### config.mk
export PLATFORM = ihp-sg13g2
export DESIGN_NAME = hazard_sched
export DESIGN_NICKNAME = d
export VERILOG_FILES = /design/src/rtl/hazard_sched.sv
export SDC_FILE = /design/constraint.sdc
export NUM_CORES = 1
export LEC_CHECK = 0
export ABC_AREA = 1
export BUFFER_PORTS_ARGS = -buffer_cell sg13g2_buf_2
export CAP_MARGIN = 20
export CORE_MARGIN = 20
export CORE_UTILIZATION = 35
export CTS_BUF_LIST = sg13g2_buf_4 sg13g2_buf_8
export CTS_CLUSTER_SIZE = 8
export DETAILED_ROUTE_END_ITERATION = 12
export GPL_TIMING_DRIVEN = 0
export SLEW_MARGIN = 40
export SYNTH_ARGS = -nofsm -noshare
export SYNTH_HDL_FRONTEND = slang
export SYNTH_SLANG_ARGS = --single-unit
### constraint.sdc
create_clock -name clk -period 3.6 [get_ports clk]
set_clock_uncertainty 0.2 [all_clocks]
set_input_delay 0 -clock clk [delete_from_list [all_inputs] [get_ports clk]]
set_output_delay 0 -clock clk [all_outputs]
set_load 0.01 [all_outputs]
### src/rtl/hazard_sched.sv
// Central hazard scheduler for the 5-stage RV32 pipeline: hold/clear controls for PC and
// segment registers, data-cache miss stall FSM with timeout, and performance counters.
module hazard_sched #(
  parameter int unsigned MISS_TIMEOUT = 255,
  parameter logic [1:0]  WB_SEL_CACHE = 2'b01
) (
  input  logic        clk,
  input  logic        rst,
  input  logic [4:0]  rs1_ID,
  input  logic [4:0]  rs2_ID,
  input  logic [1:0]  src_reg_en_ID,
  input  logic [4:0]  rd_EX,
  input  logic [1:0]  wb_select_EX,
  input  logic        reg_write_en_EX,
  input  logic        br_EX,
  input  logic        jalr_EX,
  input  logic        jal_ID,
  input  logic        dcache_req_MEM,
  input  logic        dcache_miss,
  input  logic        dcache_done,
  output logic        bubbleF,
  output logic        bubbleD,
  output logic        bubbleE,
  output logic        bubbleM,
  output logic        bubbleW,
  output logic        flushF,
  output logic        flushD,
  output logic        flushE,
  output logic        flushM,
  output logic        flushW,
  output logic        miss_timeout,
  output logic [31:0] miss_count,
  output logic [31:0] stall_cycles
);

  localparam int unsigned WAIT_W     = 8;
  localparam logic [WAIT_W-1:0] WAIT_LIMIT = WAIT_W'(MISS_TIMEOUT - 1);

  typedef enum logic {
    IDLE = 1'b0,
    MISS = 1'b1
  } state_t;

  state_t            stall_state;
  logic [WAIT_W-1:0] wait_cnt;

  logic miss_start;
  logic miss_stall;
  logic timeout_hit;
  logic redirect;
  logic load_use;

  // Hazard detection; a refill completing in the same cycle as the timeout takes precedence.
  always_comb begin
    miss_start  = (stall_state == IDLE) && dcache_req_MEM && dcache_miss;
    miss_stall  = miss_start || ((stall_state == MISS) && !dcache_done);
    timeout_hit = (stall_state == MISS) && !dcache_done && (wait_cnt == WAIT_LIMIT);
    redirect    = br_EX || jalr_EX;
    load_use    = reg_write_en_EX && (wb_select_EX == WB_SEL_CACHE) && (rd_EX != 5'd0) &&
                  ((src_reg_en_ID[0] && (rs1_ID == rd_EX)) ||
                   (src_reg_en_ID[1] && (rs2_ID == rd_EX)));
  end

  // Miss FSM, timeout flag and performance counters.
  always_ff @(posedge clk) begin
    if (rst) begin
      stall_state  <= IDLE;
      wait_cnt     <= '0;
      miss_timeout <= 1'b0;
      miss_count   <= '0;
      stall_cycles <= '0;
    end else begin
      case (stall_state)
        IDLE: begin
          if (miss_start) begin
            stall_state <= MISS;
            wait_cnt    <= '0;
            miss_count  <= miss_count + 32'd1;
          end
        end
        MISS: begin
          stall_cycles <= stall_cycles + 32'd1;
          wait_cnt     <= wait_cnt + WAIT_W'(1);
          if (dcache_done) begin
            stall_state <= IDLE;
          end else if (timeout_hit) begin
            stall_state  <= IDLE;
            miss_timeout <= 1'b1;
          end
        end
        default: stall_state <= IDLE;
      endcase
    end
  end

  // Zero-latency pipeline controls, in priority order.
  always_comb begin
    bubbleF = 1'b0;
    bubbleD = 1'b0;
    bubbleE = 1'b0;
    bubbleM = 1'b0;
    bubbleW = 1'b0;
    flushF  = 1'b0;
    flushD  = 1'b0;
    flushE  = 1'b0;
    flushM  = 1'b0;
    flushW  = 1'b0;
    if (rst) begin
      flushF = 1'b1;
      flushD = 1'b1;
      flushE = 1'b1;
      flushM = 1'b1;
      flushW = 1'b1;
    end else if (miss_stall) begin
      bubbleF = 1'b1;
      bubbleD = 1'b1;
      bubbleE = 1'b1;
      bubbleM = 1'b1;
      flushW  = 1'b1;
    end else if (redirect) begin
      flushD = 1'b1;
      flushE = 1'b1;
    end else if (load_use) begin
      bubbleF = 1'b1;
      bubbleD = 1'b1;
      flushE  = 1'b1;
    end else if (jal_ID) begin
      flushD = 1'b1;
    end
  end

endmodule

==> results of run 1 <==
-- state kept, by name, summed over array words and instances (netlist names) --
signal	count
stall_state	1
wait_cnt	8
miss_timeout	1
miss_count	32
stall_cycles	32
-- worst min-delay path, stage by stage --
cell and delay [ns]:
buf_2 0.06, inv_1 0.03, a21oi_1 0.05, buf_2 0.09
-- power by group through the flow --
stage / Combinational (W) / Sequential, W / Clock, W
after floorplan: 0.0000311 / 0.00113 / 0
after global placement: 0.0000559 / 0.00113 / 0
after detailed placement: 0.0000594 / 0.00113 / 0
after CTS: 0.0000631 / 0.00112 / 0.000580
after global routing: 0.0000720 / 0.00112 / 0.000611
final: 0.0000637 / 0.00112 / 0.000561
-- timing repair --
item | 4_1_cts | 5_1_grt
endpoints found under the setup margin | 0 | 0
hold endpoints to repair | 21 | 0
setup buffers | 0 | 0
hold buffers | 5 | 0
-- stage by stage --
stage / std cells / util [%] / worst slack (ns) / instance area (sq um)
6_report: 658 / 47.7 / 0.399 / 8700
2_1_floorplan: 521 / - / 1.08 / 7220
3_3_place_gp: 622 / 44.6 / 0.611 / 8130
4_1_cts: 658 / 47.7 / 0.396 / 8700
5_1_grt: 658 / 47.7 / 0.0224 / 8700
3_5_place_dp: 630 / 44.9 / 0.493 / 8190
-- final cells by class --
cell class / instances / share of cell area [%]
clock inverter: 6 / 0.375
timing repair buffer: 114 / 12.1
tie: 75 / 6.26
buffer: 13 / 1.08
clock buffer: 17 / 4.51
multi-input combinational: 288 / 29.3
sequential: 74 / 41.7
inverter: 71 / 4.61
-- path summary, 6_finish.rpt --
check	from	to	slack [ns]	cells past startpoint
max	dcache_req_MEM	miss_count[29]	0.40	25
max reg2reg	stall_state	stall_cycles[31]	0.51	15
min reg2reg	wait_cnt[7]	wait_cnt[7]	0.09	1
min	jal_ID	flushD	0.02	4
-- metal layers --
layer   track usage (%)  vias to the layer above
Metal4                0                        0
Metal3             9.37                       33
Metal2             15.0                     1386
Metal5                0                        -
Metal1                -                     1842
-- cells by family (layout without fill, tap and decap cells) --
| family | Yosys count | after routing | share of synthesized area [%] |
|---|---|---|---|
| AND/OR/NAND/NOR | 256 | 256 | 33.3 |
| buffers and inverters | 84 | 221 | 7.41 |
| flip-flops | 74 | 74 | 54.2 |
| AO/OA/AOI/OAI | 26 | 26 | 3.61 |
| XOR/XNOR | 6 | 6 | 1.30 |
| other | 2 | 75 | 0.217 |
-- layout by cell type (no fill, tap or decap), types with 2 or more instances in the layout --
cell type / n
nor3_2: 9
xnor2_1: 4
nand3_1: 4
nand2_1: 38
buf_1: 21
o21ai_1: 8
nor2b_2: 2
nor2_1: 92
nor3_1: 67
a21oi_1: 17
buf_8: 16
nor2b_1: 12
nand2_2: 2
buf_2: 101
nand4_1: 14
nor4_1: 7
tiehi: 74
dlygate4sd3_1: 5
dfrbpq_1: 74
and2_1: 2
nor2_2: 2
inv_1: 75
nand2b_2: 2
xor2_1: 2
==> results by group, run 1 <==
Timing
  • Final hold vios: 0
  • Worst Hold Slack: 0.0227 ns
  • Fin crit share: 88.9%
  • Headroom to the max-slew limit: 89.9%
  • Slew Limit Fails: 0
  • Max-fanout violation count: 1
  • Setup TNS: 0 ns
  • Worst slew pin tran: 0.253 ns
  • RSZ-0062 raised after global routing: no
  • Tmin final: 3.20 ns
  • Setup violations, final: 0
  • Max frequency: 312 MHz

Floorplan
  • Initial core utilization: 36.7%
  • Well Taps: 0
  • Core area: 18200 sq um
  • Num ports: 103
  • Height of the die: 178 um
  • Row count: 35
  • DIE AREA: 31800 sq um
  • Die X-Extent: 178 um

Logic synthesis
  • Seq/Total Area, Yosys: 54.2%
  • Top cells by area, synth: dfrbpq_1 (54%), nor2_1 (10%), nor3_1 (9.1%)
  • Synth Register Bits: 74
  • Synth warn: 1
  • Post-Syn Instances: 448
  • Most frequent cell after synthesis: nor2_1
  • Top cell type's share of synthesized area: 54.2%
  • Synthesized cell area: 6690 sq um
  • Synth top cells by count: nor2_1 (92), dfrbpq_1 (74), inv_1 (69), nor3_1 (67), nand2_1 (38)
  • Avg Inst Size Synth: 14.9 sq um
  • Top_reg_cell synth: dfrbpq_1
  • Yosys top cell by area: dfrbpq_1
  • Distinct cells, synth: 28

Global route
  • Global-route wire length before repair: 21.2 mm
  • Largest net degree at the start of global routing: 17
  • Total grt overflow: 0
  • Vias in the first global route: 3367
  • Initial antenna violation count: 0
  • Total global-route track usage: 5.94%

Final layout
  • Number of diodes: 0
  • Fraction of layout cells with a size suffix above 1: 20.8%
  • Area of the multi-input gates: 2550 sq um
  • Syn-to-layout area delta: 30.1%
  • FILL cells: 1119
  • Net count, final: 682
  • Register area: 3630 sq um

Route
  • WL Metal2: 7.62 mm
  • Via count: 3261
  • Final WL: 13.6 mm
  • Routed WL per cell: 20.6 um
  • Metal4 WL post-DR: 101 um
  • Metal3 routed WL: 5.85 mm
  • Router iterations before antenna repair: 4
  • Max Used Layer: Metal4
  • DRC viols: 0
  • Via density: 4.96
  • 1st-iter DRT viols: 78
  • ANT nets after route: 0

Pwr
  • Switching power: 0.000262 W
  • Tot Pwr: 0.00174 W
  • Leakage: 628 nW
  • Sw Share: 15.0%
  • Seq pwr share: 64.2%
  • Clk network pwr share: 32.2%
  • VDD IR-drop max: 3.19 mV
  • Comb power frac: 3.7%
  • P_int: 0.00148 W
  • Power Density: 200 nW/um^2

Clock network
  • # clock sinks: 74
  • Worst skew pair latency: 0.33 ns
  • H-Tree Depth: 4
  • CTS tree: done
  • CTS resizes: 0
  • Num CTS Buffers: 17
  • Root Driver: buf_4
  • Clock slew at reported path FFs: 0.03 ns
  • Maximum clock insertion buffer count: 2

Worst setup path
  • CP Capture Type: flop
  • Crit path kind: input port to flop
  • Worst path slowest cell: dlygate4sd3_1
  • Worst Path Max Fanout: 5
  • Arr. time, crit path: 3.21 ns
  • Req. time, crit path: 3.61 ns
  • Crit path buf inv count: 4
  • Slowest stage delay, CP: 0.42 ns
  • Worst path top cell family by delay: simple AND/OR/NAND/NOR gates
  • Startpoint types: input port
  • Most common cell on crit path: nand2_1

Place
  • HPWL after DPL: 11.0 mm
  • Placer Congestion: 0.516
  • Port Buffer Count: 101

Status
  • Violated checks: max-fanout violations
  • Status: finished, violations left

Flow run
  • Max Cap Viol: 0

Min path
  • Hold crit path type: input port to primary output
No activity file was read; power rests on OpenSTA's default activity.
==> inputs of run 2 (changes only) <==
--- a/config.mk
+++ b/config.mk
@@ -9,11 +9,12 @@
 export BUFFER_PORTS_ARGS = -buffer_cell sg13g2_buf_2
 export CAP_MARGIN = 20
 export CORE_MARGIN = 20
-export CORE_UTILIZATION = 35
+export CORE_UTILIZATION = 50
 export CTS_BUF_LIST = sg13g2_buf_4 sg13g2_buf_8
 export CTS_CLUSTER_SIZE = 8
 export DETAILED_ROUTE_END_ITERATION = 12
-export GPL_TIMING_DRIVEN = 0
+export GPL_TIMING_DRIVEN = 1
+export PLACE_DENSITY = 0.8
 export SLEW_MARGIN = 40
 export SYNTH_ARGS = -nofsm -noshare
 export SYNTH_HDL_FRONTEND = slang
==> run 2 against run 1 <==
Against the previous run: the flow still finishes with violations (max-fanout violations); power is 0.68% lower; hold slack lost 0.0036 ns; core utilization up 21 points; flip-flop and latch count unchanged; routed wire length is 4.5% lower; setup slack improved by 0.045 ns; sequential power is essentially flat; critical path depth unchanged.
==> results by group, run 2 (same netlist as run 1, synthesis figures left out) <==
Floorplan
  • Core area: 12600 sq um
  • Num ports: 103
  • Die X-Extent: 156 um
  • DIE AREA: 24200 sq um
  • Well Taps: 0
  • Initial core utilization: 53.0%
  • Height of the die: 156 um
  • Row count: 29

Final layout
  • Area of the multi-input gates: 2550 sq um
  • Number of diodes: 0
  • Syn-to-layout area delta: 29.2%
  • Fraction of layout cells with a size suffix above 1: 21.1%
  • Final Util: 68.4%
  • Register area: 3630 sq um
  • Largest registers: miss_count (32), stall_cycles (32), wait_cnt (8)
  • Commonest cells after routing, fill and taps aside: buf_2 (101), nor2_1 (92), inv_1 (75)
  • FILL cells: 610
  • Net count, final: 673
  • Commonest non-fill, non-tap cell in the layout: buf_2

Timing
  • Slew Limit Fails: 0
  • Setup TNS: 0 ns
  • Fin crit share: 87.7%
  • Max frequency: 317 MHz
  • Final hold vios: 0
  • Tmin final: 3.16 ns
  • Setup violations, final: 0
  • RSZ-0062 raised after global routing: no
  • Worst slew pin tran: 0.232 ns
  • Headroom to the max-slew limit: 90.8%
  • Max-fanout violation count: 1

Worst setup path
  • Most common cell on crit path: nand2_1
  • CP Capture Type: flop
  • Worst path top cell family by delay: simple AND/OR/NAND/NOR gates
  • Origin of the worst setup path: dcache_req_MEM
  • R2R setup slack: 0.61 ns
  • Startpoint types: input port
  • Arr. time, crit path: 3.17 ns
  • R2R depth: 15
  • Req. time, crit path: 3.61 ns
  • Worst r2r dst: stall_cycles[31]
  • Worst Path Max Fanout: 5
  • Worst path slowest cell: dlygate4sd3_1
  • Slowest stage delay, CP: 0.41 ns
  • R2r startpoint: stall_state
  • Crit path kind: input port to flop
  • Crit path buf inv count: 4

Clock network
  • Root Driver: buf_4
  • CTS tree: done
  • Num CTS Buffers: 17
  • Post-CTS setup buffers: 0
  • Worst skew pair latency: 0.33 ns
  • Maximum clock insertion buffer count: 2
  • # clock sinks: 74
  • H-Tree Depth: 4
  • Clock slew at reported path FFs: 0.03 ns

Global route
  • Initial antenna violation count: 0
  • Total global-route track usage: 7.47%
  • Largest net degree at the start of global routing: 17
  • Total grt overflow: 0
  • Global-route wire length before repair: 20.6 mm
  • Vias in the first global route: 3390

Route
  • ANT nets after route: 0
  • Router iterations before antenna repair: 4
  • Via count: 3301
  • 1st-iter DRT viols: 122
  • Metal3 routed WL: 5.44 mm
  • Metal4 WL post-DR: 195 um
  • Final WL: 13.0 mm
  • DRC viols: 0
  • Via density: 5.09
  • Routed WL per cell: 20.0 um
  • WL Metal2: 7.31 mm

Min path
  • Hold_sp: jal_ID
  • Worst Hold Endpoint: flushD
  • Worst hold path depth: 4
  • Hold crit path type: input port to primary output

Status
  • Violated checks: max-fanout violations
  • Status: finished, violations left

Pwr
  • VDD IR-drop max: 3.04 mV
  • Power Density: 200 nW/um^2
  • Leakage: 297 nW

Place
  • Placer Congestion: 0.524
  • Port Buffer Count: 101
  • HPWL after DPL: 10.6 mm

Flow run
  • Max Cap Viol: 0
-- run 2: cell types whose count changed in the layout (fill, tap and decap cells not counted), sizes merged --
cell         previous run  this run
buf                   139       129
dlygate4sd3             5         6
-- run 2: worst max-delay path by stage --
stage,depth (start not counted),slack (ns),end
2_1_floorplan,15,1.08,stall_cycles[31]
3_3_place_gp,15,0.87,stall_cycles[31]
3_5_place_dp,15,0.69,stall_cycles[31]
4_1_cts,25,0.45,miss_count[29]
5_1_grt,25,0.08,miss_count[29]
6_report,25,0.44,miss_count[29]
-- run 2: final cells by class --
type / instances / area share (%)
Sequential cell: 74 / 41.9
Timing Repair Buffer: 118 / 12.7
Multi-Input combinational cell: 288 / 29.5
Clock inverter: 6 / 0.378
Clock buffer: 17 / 4.53
Inverter: 71 / 4.64
Tie cell: 75 / 6.30
-- run 2: power breakdown --
part | internal [W] | total, W | switching (W)
logic | 0.0000231 | 0.0000589 | 0.0000357
clock network | 0.000340 | 0.000554 | 0.000214
registers | 0.00112 | 0.00112 | 0.00000249
-- run 2: tightest hold or removal path, stage by stage --
cell	delay, ns
buf_2	0.06
inv_1	0.03
a21oi_1	0.05
buf_2	0.09
-- run 2: routing by layer --
metal	track usage, %	vias to the layer above	part of all wire, %
Metal4	0	0	1.5
Metal5	0	-	0
Metal1	-	1823	-
Metal3	11.5	38	42
Metal2	19.3	1440	56
-- run 2: through the flow --
stage,power (W),area [sq um],hold slack (ns),cells,setup slack (ns)
floorplan,0.00116,7220,-0.149,521,1.08
global placement,0.00118,8120,-0.0494,620,0.866
detailed placement,0.00118,8120,-0.0482,620,0.688
CTS,0.00174,8640,0.0201,649,0.452
global route,0.00178,8640,0.0514,649,0.0771
finish,0.00173,8640,0.0192,649,0.444
-- run 2: timing repair --
item / 4_1_cts / 5_1_grt
resized for setup: 0 / 0
hold endpoints to repair: 31 / 0
hold buffers: 6 / 0
setup endpoints to repair: 0 / 0
==> inputs of run 3 (changes only) <==
--- a/config.mk
+++ b/config.mk
@@ -13,7 +13,7 @@
 export CTS_BUF_LIST = sg13g2_buf_4 sg13g2_buf_8
 export CTS_CLUSTER_SIZE = 8
 export DETAILED_ROUTE_END_ITERATION = 12
-export GPL_TIMING_DRIVEN = 1
+export GPL_TIMING_DRIVEN = 0
 export PLACE_DENSITY = 0.8
 export SLEW_MARGIN = 40
 export SYNTH_ARGS = -nofsm -noshare
==> run 3 against run 2 <==
Against the previous run: the flow still finishes with violations (max-fanout violations); core utilization increased by 0.45 points; hold slack improved by 0.0057 ns; register-to-register slack lost 0.03 ns; via count increased by 1.2%; global-route usage is 0.39 points higher; first-iteration DRC count rose by 9.8%; sequential share of layout area is 0.27 points lower; design area grew 0.65%; routed wire length is 4.1% higher; highest routed layer unchanged.
==> results by group, run 3 (same netlist as run 1, synthesis figures left out) <==
Status
  • Status: finished, violations left
  • Violated checks: max-fanout violations

Worst setup path
  • Worst r2r dst: stall_cycles[31]
  • Origin of the worst setup path: dcache_req_MEM
  • CP Capture Point: miss_count[27]
  • Req. time, crit path: 3.61 ns
  • R2r startpoint: stall_state
  • R2R depth: 15
  • Worst Path Max Fanout: 5
  • Crit path kind: input port to flop
  • CP Capture Type: flop
  • Arr. time, crit path: 3.19 ns
  • Startpoint types: input port
  • R2R setup slack: 0.58 ns

Clock network
  • CTS resizes: 0
  • H-Tree Depth: 4
  • CTS tree: done
  • Clock slew at reported path FFs: 0.03 ns
  • Maximum clock insertion buffer count: 2
  • Root Driver: buf_4
  • # clock sinks: 74
  • Post-CTS setup buffers: 0
  • Num CTS Buffers: 17
  • Worst skew pair latency: 0.33 ns

Place
  • Placed cells: 630
  • HPWL after DPL: 10.9 mm
  • Port Buffer Count: 101
  • Placer Congestion: 0.531

Timing
  • RSZ-0062 raised after global routing: no
  • Headroom to the max-slew limit: 90.6%
  • Max frequency: 314 MHz
  • Final hold vios: 0
  • Fin crit share: 88.5%
  • Setup violations, final: 0
  • Slew Limit Fails: 0
  • Worst slew pin tran: 0.237 ns
  • Setup TNS: 0 ns
  • Tmin final: 3.19 ns
  • Max-fanout violation count: 1

Final layout
  • Final cell count without fillers: 658
  • Net count, final: 682
  • FILL cells: 655
  • Number of diodes: 0
  • Syn-to-layout area delta: 30.1%
  • Largest registers: miss_count (32), stall_cycles (32), wait_cnt (8)
  • Commonest non-fill, non-tap cell in the layout: buf_2
  • Fraction of layout cells with a size suffix above 1: 20.8%
  • Commonest cells after routing, fill and taps aside: buf_2 (101), nor2_1 (92), inv_1 (75)

Floorplan
  • Row count: 29
  • DIE AREA: 24200 sq um
  • Core area: 12600 sq um
  • Well Taps: 0
  • Num ports: 103
  • Initial core utilization: 53.0%
  • Die X-Extent: 156 um
  • Height of the die: 156 um

Global route
  • Total global-route track usage: 7.86%
  • Largest net degree at the start of global routing: 17
  • Initial antenna violation count: 0
  • Global-route wire length before repair: 21.5 mm
  • Total grt overflow: 0
  • Vias in the first global route: 3404

Route
  • Final WL: 13.5 mm
  • Via density: 5.07
  • Via count: 3339
  • 1st-iter DRT viols: 134
  • Router iterations before antenna repair: 4
  • Routed WL per cell: 20.5 um
  • DRC viols: 0
  • ANT nets after route: 0

Pwr
  • Leakage: 281 nW
  • Power Density: 200 nW/um^2
  • VDD IR-drop max: 2.62 mV

Flow run
  • Max Cap Viol: 0

Min path
  • Hold crit path type: input port to primary output
[run 3: cell count changes in the layout (fill, tap and decap cells not counted), sizes merged]
cell	before	now
dlygate4sd3	6	5
buf	129	139
[run 3: power breakdown]
part / switching [W] / internal [W] / total [W]
Clock: 0.000219 / 0.000340 / 0.000559
Combinational: 0.0000385 / 0.0000256 / 0.0000641
Sequential: 0.00000261 / 0.00112 / 0.00112
Total: 0.000260 / 0.00148 / 0.00174
[run 3: worst max-delay path, stage by stage]
cell and delay, ns:
dlygate4sd3_1 0.35, buf_2 0.07, nand2_1 0.05, dlygate4sd3_1 0.43
nor2_1 0.22, inv_1 0.10, nor2_2 0.09, nand2_1 0.09
nor2_1 0.11, nand2_1 0.09, nor2_1 0.13, nand2_1 0.09
nor2b_1 0.09, nand2_1 0.09, nor2b_2 0.10, nand3_1 0.15
nor3_2 0.15, nand2_1 0.13, nor3_2 0.15, nand2b_2 0.10
nor3_2 0.13, inv_1 0.08, nor2b_1 0.09, nor2_1 0.06
nor2_1 0.08
[run 3: area by class of cell]
| cell class | count | area (sq um) | area share (%) |
|---|---|---|---|
| Sequential cell | 74 | 3630 | 41.7 |
| Buffer | 13 | 94.3 | 1.08 |
| Clock inverter | 6 | 32.7 | 0.375 |
| Tie cell | 75 | 544 | 6.26 |
| Timing Repair Buffer | 114 | 1060 | 12.1 |
| Clock buffer | 17 | 392 | 4.51 |
| Multi-Input combinational cell | 288 | 2550 | 29.3 |
| Inverter | 71 | 401 | 4.61 |
[run 3: worst min path at each step]
stage,startpoint,to,slack (ns),depth (start not counted)
6_report,jal_ID,flushD,0.02,4
5_1_grt,jal_ID,flushD,0.05,4
4_1_cts,jal_ID,flushD,0.03,4
3_5_place_dp,jal_ID,flushD,0.03,4
3_3_place_gp,jal_ID,flushD,0.01,4
2_1_floorplan,rst,bubbleE,-0.15,1
[run 3: per-layer routing]
metal | share of wire [%] | global-route usage (%) | routed length (um) | vias up
Metal1 | - | - | - | 1846
Metal2 | 58 | 21.6 | 7850 | 1451
Metal3 | 40 | 11.1 | 5450 | 42
Metal4 | 1.4 | 0.0953 | 193 | 0
Metal5 | 0 | 0 | 0 | -
[run 3: timing repair]
action                                 CTS  global route
endpoints found under the hold margin   21             0
setup endpoints to repair                0             0
hold buffers                             5             0
[run 3: per-stage QoR]
| step | hold WS (ns) | util (%) | total power (W) | setup WS (ns) | instance area (sq um) |
|---|---|---|---|---|---|
| 6_report | 0.0248 | 68.9 | 0.00174 | 0.413 | 8700 |
| 5_1_grt | 0.0506 | 68.9 | 0.00179 | 0.0603 | 8700 |
| 4_1_cts | 0.0276 | 68.9 | 0.00175 | 0.417 | 8700 |
| 3_5_place_dp | 0.0267 | 64.9 | 0.00119 | 0.601 | 8190 |
| 3_3_place_gp | 0.0145 | 64.4 | 0.00118 | 0.725 | 8130 |
| 2_1_floorplan | -0.149 | - | 0.00116 | 1.08 | 7220 |
